==> src/rtl/ucie_ctl_phy_sb_pkg.sv <==
// Shared types and defaults for the PHY sideband config-channel arbiter.
//   sb_arb_states_e : arbiter FSM encoding
//   SB_MAX_CRD      : default credits advertised by the Adapter
//   SB_DEF_NC       : default sideband config beat width
//   sb_id_w()       : grant-index width for a given source count (min 1)
package ucie_ctl_phy_sb_pkg;

  typedef enum logic [1:0] {
    IDLE     = 2'b00,
    SEND     = 2'b01,
    WAIT_CRD = 2'b10
  } sb_arb_states_e;

  localparam int unsigned SB_MAX_CRD = 4;
  localparam int unsigned SB_DEF_NC  = 32;

  function automatic int unsigned sb_id_w(input int unsigned n);
    return (n > 1) ? $clog2(n) : 1;
  endfunction

endpackage

==> src/rtl/ucie_ctl_phy_sb_rr_arbiter.sv <==
// Combinational round-robin pick: first requester at or after ptr,
// wrapping modulo NUM_SRC.
//   req     in  NUM_SRC  request vector
//   ptr     in  ID_W     round-robin start index
//   gnt_id  out ID_W     selected index (0 when nothing requests)
//   gnt_vld out 1        a requester was found
module ucie_ctl_phy_sb_rr_arbiter
  import ucie_ctl_phy_sb_pkg::*;
#(
  parameter  int unsigned NUM_SRC = 3,
  localparam int unsigned ID_W    = sb_id_w(NUM_SRC)
) (
  input  logic [NUM_SRC-1:0] req,
  input  logic [ID_W-1:0]    ptr,
  output logic [ID_W-1:0]    gnt_id,
  output logic               gnt_vld
);

  // Two passes instead of a modulo index: upper segment [ptr..N-1] first,
  // then the wrapped segment [0..ptr-1].
  always_comb begin
    gnt_id  = '0;
    gnt_vld = 1'b0;
    for (int unsigned j = 0; j < NUM_SRC; j++) begin
      if (!gnt_vld && req[j] && (j >= 32'(ptr))) begin
        gnt_vld = 1'b1;
        gnt_id  = ID_W'(j);
      end
    end
    for (int unsigned j = 0; j < NUM_SRC; j++) begin
      if (!gnt_vld && req[j] && (j < 32'(ptr))) begin
        gnt_vld = 1'b1;
        gnt_id  = ID_W'(j);
      end
    end
  end

endmodule

==> src/rtl/ucie_ctl_phy_sb_cfg_arbiter.sv <==
// Shares the RDI sideband config channel between NUM_SRC message sources.
// Round-robin at message granularity, one Adapter credit per beat.
//   i_clk, i_rst_n       clock, async active-low reset
//   i_src_req/data/last  per-source beat valid, data ([k*NC +: NC]), last
//   o_src_ack            beat accepted this cycle (combinational, one-hot/0)
//   i_rdi_lp_cfg_crd     credit return pulse
//   o_rdi_pl_cfg_vld/cfg registered beat to the Adapter
//   o_grant_id, o_busy   current owner, FSM not idle
//   o_crd_cnt, o_crd_err available credits, sticky overflow
module ucie_ctl_phy_sb_cfg_arbiter
  import ucie_ctl_phy_sb_pkg::*;
#(
  parameter  int unsigned NC      = SB_DEF_NC,
  parameter  int unsigned NUM_SRC = 3,
  parameter  int unsigned MAX_CRD = SB_MAX_CRD,
  localparam int unsigned CRD_W   = $clog2(MAX_CRD + 1),
  localparam int unsigned ID_W    = sb_id_w(NUM_SRC)
) (
  input  logic                  i_clk,
  input  logic                  i_rst_n,
  input  logic [NUM_SRC-1:0]    i_src_req,
  input  logic [NUM_SRC*NC-1:0] i_src_data,
  input  logic [NUM_SRC-1:0]    i_src_last,
  output logic [NUM_SRC-1:0]    o_src_ack,
  input  logic                  i_rdi_lp_cfg_crd,
  output logic                  o_rdi_pl_cfg_vld,
  output logic [NC-1:0]         o_rdi_pl_cfg,
  output logic [ID_W-1:0]       o_grant_id,
  output logic                  o_busy,
  output logic [CRD_W-1:0]      o_crd_cnt,
  output logic                  o_crd_err
);

  localparam logic [CRD_W-1:0] CRD_MAX  = CRD_W'(MAX_CRD);
  localparam logic [ID_W-1:0]  LAST_SRC = ID_W'(NUM_SRC - 1);

  sb_arb_states_e   state_q, state_d;
  logic [ID_W-1:0]  grant_q, grant_d;
  logic [ID_W-1:0]  ptr_q, ptr_d;
  logic [CRD_W-1:0] crd_q, crd_d;
  logic             err_q, err_d;
  logic             vld_q;
  logic [NC-1:0]    data_q;

  logic [ID_W-1:0]  arb_id;
  logic             arb_vld;
  logic             beat_req;
  logic             beat_last;
  logic [NC-1:0]    beat_data;
  logic             accept;

  ucie_ctl_phy_sb_rr_arbiter #(
    .NUM_SRC (NUM_SRC)
  ) u_rr (
    .req     (i_src_req),
    .ptr     (ptr_q),
    .gnt_id  (arb_id),
    .gnt_vld (arb_vld)
  );

  // Owner's beat signals selected by compare rather than variable index,
  // so non-power-of-two NUM_SRC never addresses a missing source.
  always_comb begin
    beat_req  = 1'b0;
    beat_last = 1'b0;
    beat_data = '0;
    for (int unsigned j = 0; j < NUM_SRC; j++) begin
      if (ID_W'(j) == grant_q) begin
        beat_req  = i_src_req[j];
        beat_last = i_src_last[j];
        beat_data = i_src_data[j*NC +: NC];
      end
    end
  end

  assign accept = (state_q == SEND) && beat_req && (crd_q != '0);

  always_comb begin
    o_src_ack = '0;
    for (int unsigned j = 0; j < NUM_SRC; j++) begin
      o_src_ack[j] = accept && (ID_W'(j) == grant_q);
    end
  end

  // Credit counter: simultaneous take and return cancel out; a return at
  // full count saturates and flags an error.
  always_comb begin
    crd_d = crd_q;
    err_d = err_q;
    if (i_rdi_lp_cfg_crd && !accept) begin
      if (crd_q == CRD_MAX) begin
        err_d = 1'b1;
      end else begin
        crd_d = crd_q + 1'b1;
      end
    end else if (accept && !i_rdi_lp_cfg_crd) begin
      crd_d = crd_q - 1'b1;
    end
  end

  always_comb begin
    state_d = state_q;
    grant_d = grant_q;
    ptr_d   = ptr_q;
    unique case (state_q)
      IDLE: begin
        if (arb_vld) begin
          grant_d = arb_id;
          state_d = SEND;
        end
      end
      SEND: begin
        if (accept) begin
          if (beat_last) begin
            state_d = IDLE;
            ptr_d   = (grant_q == LAST_SRC) ? '0 : grant_q + 1'b1;
          end
        end else if (crd_q == '0) begin
          state_d = WAIT_CRD;
        end
      end
      WAIT_CRD: begin
        // Uses next count so a credit pulse resumes sending next cycle.
        if (crd_d != '0) begin
          state_d = SEND;
        end
      end
      default: state_d = IDLE;
    endcase
  end

  always_ff @(posedge i_clk or negedge i_rst_n) begin
    if (!i_rst_n) begin
      state_q <= IDLE;
      grant_q <= '0;
      ptr_q   <= '0;
      crd_q   <= CRD_MAX;
      err_q   <= 1'b0;
      vld_q   <= 1'b0;
      data_q  <= '0;
    end else begin
      state_q <= state_d;
      grant_q <= grant_d;
      ptr_q   <= ptr_d;
      crd_q   <= crd_d;
      err_q   <= err_d;
      vld_q   <= accept;
      data_q  <= accept ? beat_data : '0;
    end
  end

  assign o_rdi_pl_cfg_vld = vld_q;
  assign o_rdi_pl_cfg     = data_q;
  assign o_grant_id       = grant_q;
  assign o_busy           = (state_q != IDLE);
  assign o_crd_cnt        = crd_q;
  assign o_crd_err        = err_q;

endmodule

==> config.mk <==
export PLATFORM = ihp-sg13g2
export DESIGN_NAME = ucie_ctl_phy_sb_cfg_arbiter
export DESIGN_NICKNAME = d
export VERILOG_FILES = /design/src/rtl/ucie_ctl_phy_sb_pkg.sv /design/src/rtl/ucie_ctl_phy_sb_rr_arbiter.sv /design/src/rtl/ucie_ctl_phy_sb_cfg_arbiter.sv
export SDC_FILE = /design/constraint.sdc
export NUM_CORES = 1
export LEC_CHECK = 0
export BUFFER_PORTS_ARGS = -buffer_cell sg13g2_buf_1
export CORE_ASPECT_RATIO = 0.75
export CORE_MARGIN = 22
export CORE_UTILIZATION = 41
export CTS_CLUSTER_SIZE = 8
export DETAILED_ROUTE_END_ITERATION = 6
export PLACE_DENSITY_LB_ADDON = 0.08
export SETUP_SLACK_MARGIN = 0.1
export SLEW_MARGIN = 0
export SYNTH_ARGS = -nofsm -noshare
export SYNTH_HDL_FRONTEND = slang
export SYNTH_HIERARCHICAL = 1
export SYNTH_SLANG_ARGS = --single-unit
==> constraint.sdc <==
create_clock -name i_clk -period 1.43 [get_ports i_clk]
set_clock_uncertainty 0.2 [all_clocks]
set_input_delay 0.0715 -clock i_clk [delete_from_list [all_inputs] [get_ports i_clk]]
set_output_delay 0.0715 -clock i_clk [all_outputs]
set_load 0.02 [all_outputs]
==> flow_summary.toml, run 1 <==
[logic_synthesis]
avgSynthCellArea_um2 = 18.0
synth_area_um2 = 4180
ys_seq_area_share_pct = 50.4
synth_cells = 232
yosysUniqueCellTypes = 26
ys_ff_latch = 43
syn-num-nets = 337
yosysWarnings = 4
synthTopCellsByCount = "dfrbpq_1 (43), mux2_1 (39), nor2_1 (36), a22oi_1 (35), inv_1 (11)"
synth_top_area_share_pct = 50.4
yosys-top-cells-area = "dfrbpq_1 (50%), mux2_1 (17%), a22oi_1 (9.1%)"
yosysMostFrequentCell = "dfrbpq_1"
synth_flop_cell = "dfrbpq_1"
synth_top_area_cell = "dfrbpq_1"

[sta]
slew_violations = 0
setup_ws_ns = -0.0365
finalSetupTns_ns = -0.206
max_freq_mhz = 682
hold_violations = 0
slew-limit-headroom_pct = 90.4
worst_slew_pin_slew_ns = 0.241
setup_viol = 12
rsz0062_at_grt = "true"
fin_crit_ns = 1.47
fin_crit_sh_pct = 103
fanout_violations = 0

[placed_design]
gp_congestion = 0.591
pre_cts_slack_ns = -0.00438
port_buffers = 147
hpwl_um = 9710

[setup_path]
reg2regPathDepth = 9
end_kind = "output pin"
required_ns = 1.16
critPathMaxFanout = 6
worst_setup_path_start_kind = "flop"
critical_path_arrival_ns = 1.19
path_class = "reg -> out"

[grt]
grt_pass1_wl_um = 22200
antenna_found_initial = 0
grt-ovfl-total = 0
track_usage_pct = 9.58
grt_pass1_vias = 2947
grt_max_degree = 9

[clocking]
root_buffer = "buf_4"
cts_tree = "built"
cts_made_buffers = 9
clk_latency_ns = 0.23
cts.sinks = 43
cts.htree.levels = 3
clock_path_buffers = 2
clk_pin_slew_ns = 0.05

[layout]
layout-drive-gt1-share_pct = 13.7
nets = 641
areaGrowthSynthToFinish_pct = 89.7
diodes = 0
fill_cells = 338

[die]
die_w_um = 161
fp-row-count = 22
tap_cells = 0
die_area_um2 = 21100
io-pin-count = 148
core-area_um2 = 9660
dieHeight_um = 131
initial_utilization_pct = 43.3

[power]
p_leak_nw = 195
ir_drop_uv = 11400
finalPower_w = 0.00579
power.density_nw_per_um2 = 729

[run_status]
status = "complete, but fails checks"
violations = "negative setup slack"

[detailed_routing]
routed_wl_um = 15600
highest_layer = "Metal4"
drtPass1Iterations = 4
wl_metal2_um = 8720
wl_metal4_um = 832
vias_per_cell = 5.39
metal3_length_um = 6100
vias = 2917
drc = 0
ant_nets = 0
detail_route.wl_per_cell_um = 28.9
drt_iter0_drc = 178

[job]
drv_cap = 0

[hold_path]
holdPathStages = 3
hold_path.class = "in -> reg"
==> power breakdown <==
| part | internal, W | switching [W] |
|---|---|---|
| Sequential | 0.00215 | 0.000104 |
| Clock | 0.000258 | 0.000293 |
| Combinational | 0.00158 | 0.00141 |
| Total | 0.00398 | 0.00181 |
==> registers in the layout, indices dropped and copies added, names as in the netlist <==
name / cells
o_crd_cnt: 3
o_rdi_pl_cfg: 32
o_crd_err: 1
ptr_q: 2
o_rdi_pl_cfg_vld: 1
o_grant_id: 2
state_q: 2
==> metal layers <==
metal	GRT usage (%)	up-vias
Metal1	-	1474
Metal2	25.9	1349
Metal3	13.3	94
Metal4	0.796	0
Metal5	0	-
==> what timing repair did <==
item / 4_1_cts / 5_1_grt
endpoints found under the setup margin: 42 / 38
pin swaps: 7 / 22
gates resized for setup: 19 / 61
hold endpoints to repair: 37 / 0
setup buffers: 10 / 6
gates cloned: 0 / 0
hold buffers: 100 / 0
==> stage by stage <==
stage          std cells  cell area (um^2)  util (%)  hold WS, ns
3_5_place_dp         409              5490      56.8       0.0666
3_3_place_gp         409              5490      56.8       0.0624
5_1_grt              541              7940      82.2       0.0284
4_1_cts              535              7450      77.1      0.00528
6_report             541              7940      82.2       0.0264
2_1_floorplan        232              4190         -      -0.0315
==> cell usage in the layout (no fill, tap or decap), drive strengths merged, types with 2 or more instances in the layout <==
cell type,netlist,layout
inv,12,17
nand4,2,2
a21oi,3,3
nand2b,4,4
o21ai,9,9
dfrbpq,43,43
nor3,2,2
nand2,5,5
dlygate4sd3,0,100
xnor2,3,3
mux2,39,39
nand3,5,5
or4,3,3
or2,5,5
a22oi,35,35
nor2,36,36
buf,15,219
nor2b,5,5
a21o,3,3
==> layout make-up <==
cell class	count	area (um^2)	share of cell area, %
inverters	12	72.6	0.914
clock inverters	5	27.2	0.343
repair buffers	308	3580	45.1
clock buffers	11	145	1.83
multi-input cells	162	2000	25.2
flip-flops and latches	43	2110	26.6
==> cells by family after synthesis <==
kind of cell | after synthesis | synth area share, %
AND/OR/NAND/NOR | 69 | 13.8
AO/OA/AOI/OAI | 51 | 13.1
flip-flops | 43 | 50.4
multiplexers | 39 | 16.9
buffers and inverters | 27 | 4.77
XOR/XNOR | 3 | 1.04
==> path summary, 6_finish.rpt <==
kind,start,to,slack (ns)
setup / recovery,o_grant_id[1],o_src_ack[0],-0.04
hold / removal,i_rdi_lp_cfg_crd,o_crd_cnt[0],0.03
setup reg to reg,o_grant_id[0],o_crd_cnt[0],-0.04
hold reg to reg,o_crd_err,o_crd_err,0.11
max in group asynchronous,i_rst_n,o_rdi_pl_cfg[15],0.39
min in group asynchronous,i_rst_n,o_crd_cnt[1],0.33
==> worst max-delay path: stages (launching register included) <==
cell and delay [ns]:
dfrbpq_2 0.22, nor2b_2 0.14, a22oi_1 0.10, buf_1 0.09, or2_1 0.13, buf_8 0.10, nor2b_2 0.09, buf_8 0.10
(Power assumes the default switching activity.)
==> run 2, diff against run 1 <==
--- a/config.mk
+++ b/config.mk
@@ -7,8 +7,8 @@
 export LEC_CHECK = 0
 export BUFFER_PORTS_ARGS = -buffer_cell sg13g2_buf_1
 export CORE_ASPECT_RATIO = 0.75
-export CORE_MARGIN = 22
-export CORE_UTILIZATION = 41
+export CORE_MARGIN = 24
+export CORE_UTILIZATION = 49
 export CTS_CLUSTER_SIZE = 8
 export DETAILED_ROUTE_END_ITERATION = 6
 export PLACE_DENSITY_LB_ADDON = 0.08
==> constraint.sdc (replaced) <==
create_clock -name i_clk -period 1.7 [get_ports i_clk]
set_clock_uncertainty 0.2 [all_clocks]
set_input_delay 0.085 -clock i_clk [delete_from_list [all_inputs] [get_ports i_clk]]
set_output_delay 0.085 -clock i_clk [all_outputs]
set_load 0.02 [all_outputs]
==> run 2 against run 1 <==
Against the previous run:
- the flow now finishes without violations
- clock-buffer cell count is 2 lower
- non-clock buffer count is 27 lower
- register-to-register slack better by 0.21 ns
- combinational power is 33% lower
- worst setup slack better by 0.21 ns
- critical path depth stayed put
- global-route usage is 1.6 points higher
- routed wire length is 4.2% higher
- die area is 6.2% lower
- via count is 3.2% higher
- sequential share of layout area is 2.8 points higher
- largest cell class unchanged
==> flow_summary.toml, run 2 (synthesis results as in run 1) <==
[run_status]
status = "complete, no violations"

[setup_path]
max_stage_delay_ns = 0.40
slowest_stage = "dlygate4sd3_1"
r2r_start = "o_grant_id[1]"
rrSetupSlack_ns = 0.17
critical_path_arrival_ns = 1.44
path_buf_inv = 5
worst_setup_path_start_kind = "flop"
crit_family = "buffers and inverters"
path_class = "reg -> reg"
required_ns = 1.61
crit_path_frequent_cell = "buf_2"
critPathMaxFanout = 7
reg2reg_to = "o_rdi_pl_cfg[26]"
reg2regPathDepth = 7
end_kind = "flop"
path_cells = "inv_1, buf_2, buf_2, buf_1, a22oi_1, dlygate4sd3_1, nor2_1"

[layout]
diodes = 0
layout-drive-gt1-share_pct = 5.27
areaGrowthSynthToFinish_pct = 71.4
final_common_cell = "buf_1"
largest_register_ffs = 32
nets = 614
final_cell_mix = "buf_1 (172), dlygate4sd3_1 (97), dfrbpq_1 (41)"

[hold_path]
holdPathStages = 4
hold_path.class = "in -> reg"
hp-start = "i_src_req[1]"
min_to = "o_grant_id[1]"

[placed_design]
gp_congestion = 0.617
pre_cts_slack_ns = 0.0384
port_buffers = 147
hpwl_um = 9990

[detailed_routing]
ant_nets = 0
metal3_length_um = 6370
drt_iter0_drc = 241
drtPass1Iterations = 4
wl_metal4_um = 957
wl_metal2_um = 8980
vias = 3010
drc = 0
vias_per_cell = 5.88
routed_wl_um = 16300
detail_route.wl_per_cell_um = 31.8

[clocking]
cts.sinks = 43
clk_pin_slew_ns = 0.04
clk_latency_ns = 0.23
clock_path_buffers = 2
root_buffer = "buf_4"
cts_made_buffers = 9
cts.htree.levels = 3
cts_tree = "built"

[grt]
grt_pass1_wl_um = 23400
track_usage_pct = 11.2
antenna_found_initial = 0
grt-ovfl-total = 0
grt_max_degree = 9
grt_pass1_vias = 2962

[die]
die_area_um2 = 19800
initial_utilization_pct = 51.9
io-pin-count = 148
core-area_um2 = 8060
dieHeight_um = 128
tap_cells = 0
fp-row-count = 20
die_w_um = 155

[power]
p_switching_w = 0.00138
switching_share_pct = 31.8
finalPower_w = 0.00434
p_leak_nw = 129
p_int_w = 0.00296
pwr-share-seq_pct = 44.1
p_clk_share_pct = 10.0
p_comb_share_pct = 45.9
power.density_nw_per_um2 = 605
ir_drop_uv = 7920

[sta]
rsz0062_at_grt = "false"
slew_violations = 0
max_freq_mhz = 654
hold_violations = 0
worst_slew_pin_slew_ns = 0.239
setup_viol = 0
setup_ws_ns = 0.170
fin_crit_sh_pct = 90.0
fanout_violations = 0
slew-limit-headroom_pct = 90.5
fin_crit_ns = 1.53
finalSetupTns_ns = 0

[job]
drv_cap = 0
## run 2: cell count changes in the layout (fill, tap and decap cells not counted), moves of 2 or more
cell and delta:
nor2_2 -29, buf_8 -9, nor2_1 +29, buf_4 +2
buf_1 -12, buf_16 -7, nor2b_2 -3, dlygate4sd3_1 -3
nor2b_1 +3
## run 2: through the flow
| stage | area (um^2) | instances | hold slack (ns) | util (%) |
|---|---|---|---|---|
| after floorplan | 4180 | 232 | -0.0180 | - |
| after global placement | 5360 | 397 | 0.0715 | 66.6 |
| after detailed placement | 5360 | 397 | 0.0811 | 66.6 |
| after CTS | 7120 | 509 | 0.00275 | 88.4 |
| after global routing | 7170 | 512 | 0.00796 | 89.0 |
| final | 7170 | 512 | 0.0149 | 89.0 |
## run 2: power by group through the flow
stage | Combinational (W) | Clock, W | Sequential [W]
detailed placement | 0.00161 | 0 | 0.00192
global placement | 0.00160 | 0 | 0.00191
finish | 0.00199 | 0.000432 | 0.00191
floorplan | 0.000976 | 0 | 0.00206
global route | 0.00215 | 0.000475 | 0.00193
CTS | 0.00187 | 0.000435 | 0.00190
## run 2: worst max-delay path by stage
stage	end	cells past startpoint	slack [ns]	start
6_report	o_rdi_pl_cfg[26]	7	0.17	o_grant_id[1]
2_1_floorplan	o_src_ack[0]	7	0.26	o_grant_id[1]
5_1_grt	o_src_ack[2]	6	0.11	state_q[0]
4_1_cts	o_src_ack[2]	6	0.1	o_grant_id[0]
3_5_place_dp	o_rdi_pl_cfg[10]	7	0.04	o_grant_id[0]
3_3_place_gp	o_rdi_pl_cfg[13]	7	0.1	o_grant_id[0]
## run 2: final cells by class
class	count	area [um^2]
Fill cell	251	884
Multi-Input combinational cell	162	1880
Clock buffer	9	131
Sequential cell	43	2110
Clock inverter	5	27.2
Timing Repair Buffer	281	2960
Inverter	12	67.1
## run 2: routing by layer
| layer | GRT usage [%] | vias to the layer above | part of all wire, % |
|---|---|---|---|
| Metal1 | - | 1420 | - |
| Metal2 | 31.2 | 1437 | 55 |
| Metal3 | 15.1 | 151 | 39 |
| Metal4 | 0.637 | 2 | 5.9 |
| Metal5 | 0 | - | 0.012 |
## run 2: what timing repair did
item / in CTS / in global routing
hold endpoints to repair: 39 / 0
setup buffers: 1 / 3
pin swaps: 2 / 1
resized for setup: 4 / 11
setup endpoints to repair: 15 / 22
hold buffers: 97 / 0
## run 2: worst reg2reg max path, stage by stage (launching register included)
cell           delay [ns]
dfrbpq_2             0.21
inv_1                0.06
buf_2                0.12
buf_2                0.14
buf_1                0.14
a22oi_1              0.07
dlygate4sd3_1        0.40
nor2_1               0.08
==> run 3, diff against run 2 <==
--- a/config.mk
+++ b/config.mk
@@ -12,9 +12,9 @@
 export CTS_CLUSTER_SIZE = 8
 export DETAILED_ROUTE_END_ITERATION = 6
 export PLACE_DENSITY_LB_ADDON = 0.08
+export RECOVER_POWER = 50
 export SETUP_SLACK_MARGIN = 0.1
 export SLEW_MARGIN = 0
 export SYNTH_ARGS = -nofsm -noshare
 export SYNTH_HDL_FRONTEND = slang
-export SYNTH_HIERARCHICAL = 1
 export SYNTH_SLANG_ARGS = --single-unit
==> run 3 against run 2 <==
Against the previous run:
- combinational power up 11%
- non-clock buffer count fell by 3
- global-route usage up 0.14 points
- power up 7.2%
- worst hold slack improved by 0.019 ns
- largest cell class unchanged
- critical path depth down 2
- sequential power is 5% higher
- clock power increased by 2%
- via count rose by 0.70%
- routed wire length increased by 1.8%
- die area is 0.91% lower
==> flow_summary.toml, run 3 <==
[die]
initial_utilization_pct = 51.7
tap_cells = 0
io-pin-count = 148
dieHeight_um = 127
die_area_um2 = 19600
core-area_um2 = 7980
fp-row-count = 20
die_w_um = 154

[clocking]
cts.htree.levels = 3
clock_path_buffers = 2
cts_made_buffers = 9
cts.sinks = 43
clk_pin_slew_ns = 0.05
clk_latency_ns = 0.23
root_buffer = "buf_4"
cts_tree = "built"

[setup_path]
critPathMaxFanout = 8
reg2regPathDepth = 5
worst_setup_path_start_kind = "flop"
r2r_start = "o_grant_id[0]"
rrSetupSlack_ns = 0.17
required_ns = 1.61
critical_path_arrival_ns = 1.44
reg2reg_to = "o_rdi_pl_cfg[24]"
end_kind = "flop"
path_class = "reg -> reg"

[logic_synthesis]
yosys-top-cells-area = "dfrbpq_1 (51%), mux2_1 (15%), a22oi_1 (9.5%)"
ys_ff_latch = 43
avgSynthCellArea_um2 = 18.0
yosysWarnings = 1
yosysUniqueCellTypes = 23
synth_cells = 229
synth_top_area_share_pct = 51.1
synth_flop_cell = "dfrbpq_1"
synth_area_um2 = 4130
yosysMostFrequentCell = "dfrbpq_1"
synth_top_area_cell = "dfrbpq_1"
synthTopCellsByCount = "dfrbpq_1 (43), nor2_1 (38), a22oi_1 (36), mux2_1 (35), o21ai_1 (14)"
syn-num-nets = 334
ys_seq_area_share_pct = 51.1

[hold_path]
hold_path.class = "in -> reg"
holdPathStages = 4
hp-start = "i_src_req[0]"
min_to = "o_grant_id[0]"

[power]
p_leak_nw = 132
ir_drop_uv = 7140
finalPower_w = 0.00465
power.density_nw_per_um2 = 657

[layout]
final_common_cell = "buf_1"
nets = 607
fill_cells = 235
layout-drive-gt1-share_pct = 3.96
diodes = 0
final_cell_mix = "buf_1 (171), dlygate4sd3_1 (100), dfrbpq_1 (43)"
fin_area_um2 = 7080
largest_register_ffs = 32
areaGrowthSynthToFinish_pct = 71.5

[grt]
grt-ovfl-total = 0
grt_max_degree = 9
grt_pass1_vias = 3007
grt_pass1_wl_um = 23800
track_usage_pct = 11.3
antenna_found_initial = 0

[sta]
fin_crit_ns = 1.53
fin_crit_sh_pct = 90.1
hold_violations = 0
slew-limit-headroom_pct = 90.3
max_freq_mhz = 653
rsz0062_at_grt = "true"
worst_slew_pin_slew_ns = 0.243
finalSetupTns_ns = 0
fanout_violations = 0
slew_violations = 0
setup_viol = 0

[detailed_routing]
ant_nets = 0
drt_iter0_drc = 243
vias = 3031
detail_route.wl_per_cell_um = 32.9
drc = 0
vias_per_cell = 6.00
routed_wl_um = 16600
drtPass1Iterations = 4

[run_status]
status = "complete, no violations"

[placed_design]
placedInstanceArea_um2 = 5260
hpwl_um = 9780
gp_congestion = 0.608
port_buffers = 147

[job]
drv_cap = 0
[run 3: cell types whose count changed after synthesis, sizes merged, moves of 4 or more]
cell	previous run	this run
mux2	39	35
o21ai	9	14
or2	5	0
inv	12	7
[run 3: logic make-up after synthesis]
group,after synthesis,synth area share [%]
buffers and inverters,23,4.79
flip-flops,43,51.1
multiplexers,35,15.4
XOR/XNOR,2,0.704
AND/OR/NAND/NOR,70,13.9
AO/OA/AOI/OAI,56,14.1
[run 3: routing by layer]
metal / up-vias / part of all wire, % / global-route usage, % / wire length [um]
Metal5: - / 0.10 / 0 / 17
Metal3: 211 / 40 / 15.6 / 6600
Metal1: 1407 / - / - / -
Metal4: 2 / 8.4 / 1.73 / 1390
Metal2: 1411 / 52 / 30.1 / 8590
[run 3: worst max path at each step]
| stage | end | slack [ns] | startpoint |
|---|---|---|---|
| after floorplan | o_crd_cnt[2] | 0.44 | o_grant_id[1] |
| after global placement | o_rdi_pl_cfg[26] | 0.31 | o_grant_id[1] |
| after detailed placement | o_rdi_pl_cfg[21] | 0.22 | o_grant_id[1] |
| after CTS | o_src_ack[2] | 0.14 | i_src_req[2] |
| after global routing | o_rdi_pl_cfg[7] | 0.1 | o_grant_id[0] |
| final | o_rdi_pl_cfg[24] | 0.17 | o_grant_id[0] |
[run 3: repair_timing]
action	CTS	global route
gates resized for setup	0	7
hold buffers	100	0
endpoints found under the setup margin	0	19
setup buffers	0	2
hold endpoints to repair	43	0
[run 3: cell type report]
cell class              instances  area (um^2)  share of cell area, %
clock inverters                 5         27.2                  0.385
inverters                       7         52.6                  0.744
repair buffers                278         2940                   41.5
flip-flops and latches         43         2110                   29.8
multi-input cells             163         1820                   25.7
clock buffers                   9          131                   1.85
[run 3: worst max-delay path, stage by stage, from the launching register on]
cell and delay [ns]:
dfrbpq_1 0.29, nor2b_1 0.20, buf_2 0.16, a22oi_1 0.09
dlygate4sd3_1 0.41, nor2_1 0.06
[run 3: power breakdown]
part / total (W) / internal, W / switching (W)
clock network: 0.000442 / 0.000203 / 0.000239
registers: 0.00201 / 0.00187 / 0.000141
logic: 0.00220 / 0.00100 / 0.00119
[run 3: metrics by stage]
stage / setup WS (ns) / hold slack, ns / util [%] / instances
after floorplan: 0.439 / -0.0180 / - / 229
after global placement: 0.305 / 0.0721 / 65.9 / 389
after detailed placement: 0.218 / 0.0721 / 65.9 / 389
after CTS: 0.144 / 0.0219 / 88.3 / 503
after global routing: 0.0967 / 0.0673 / 88.6 / 505
final: 0.168 / 0.0336 / 88.6 / 505
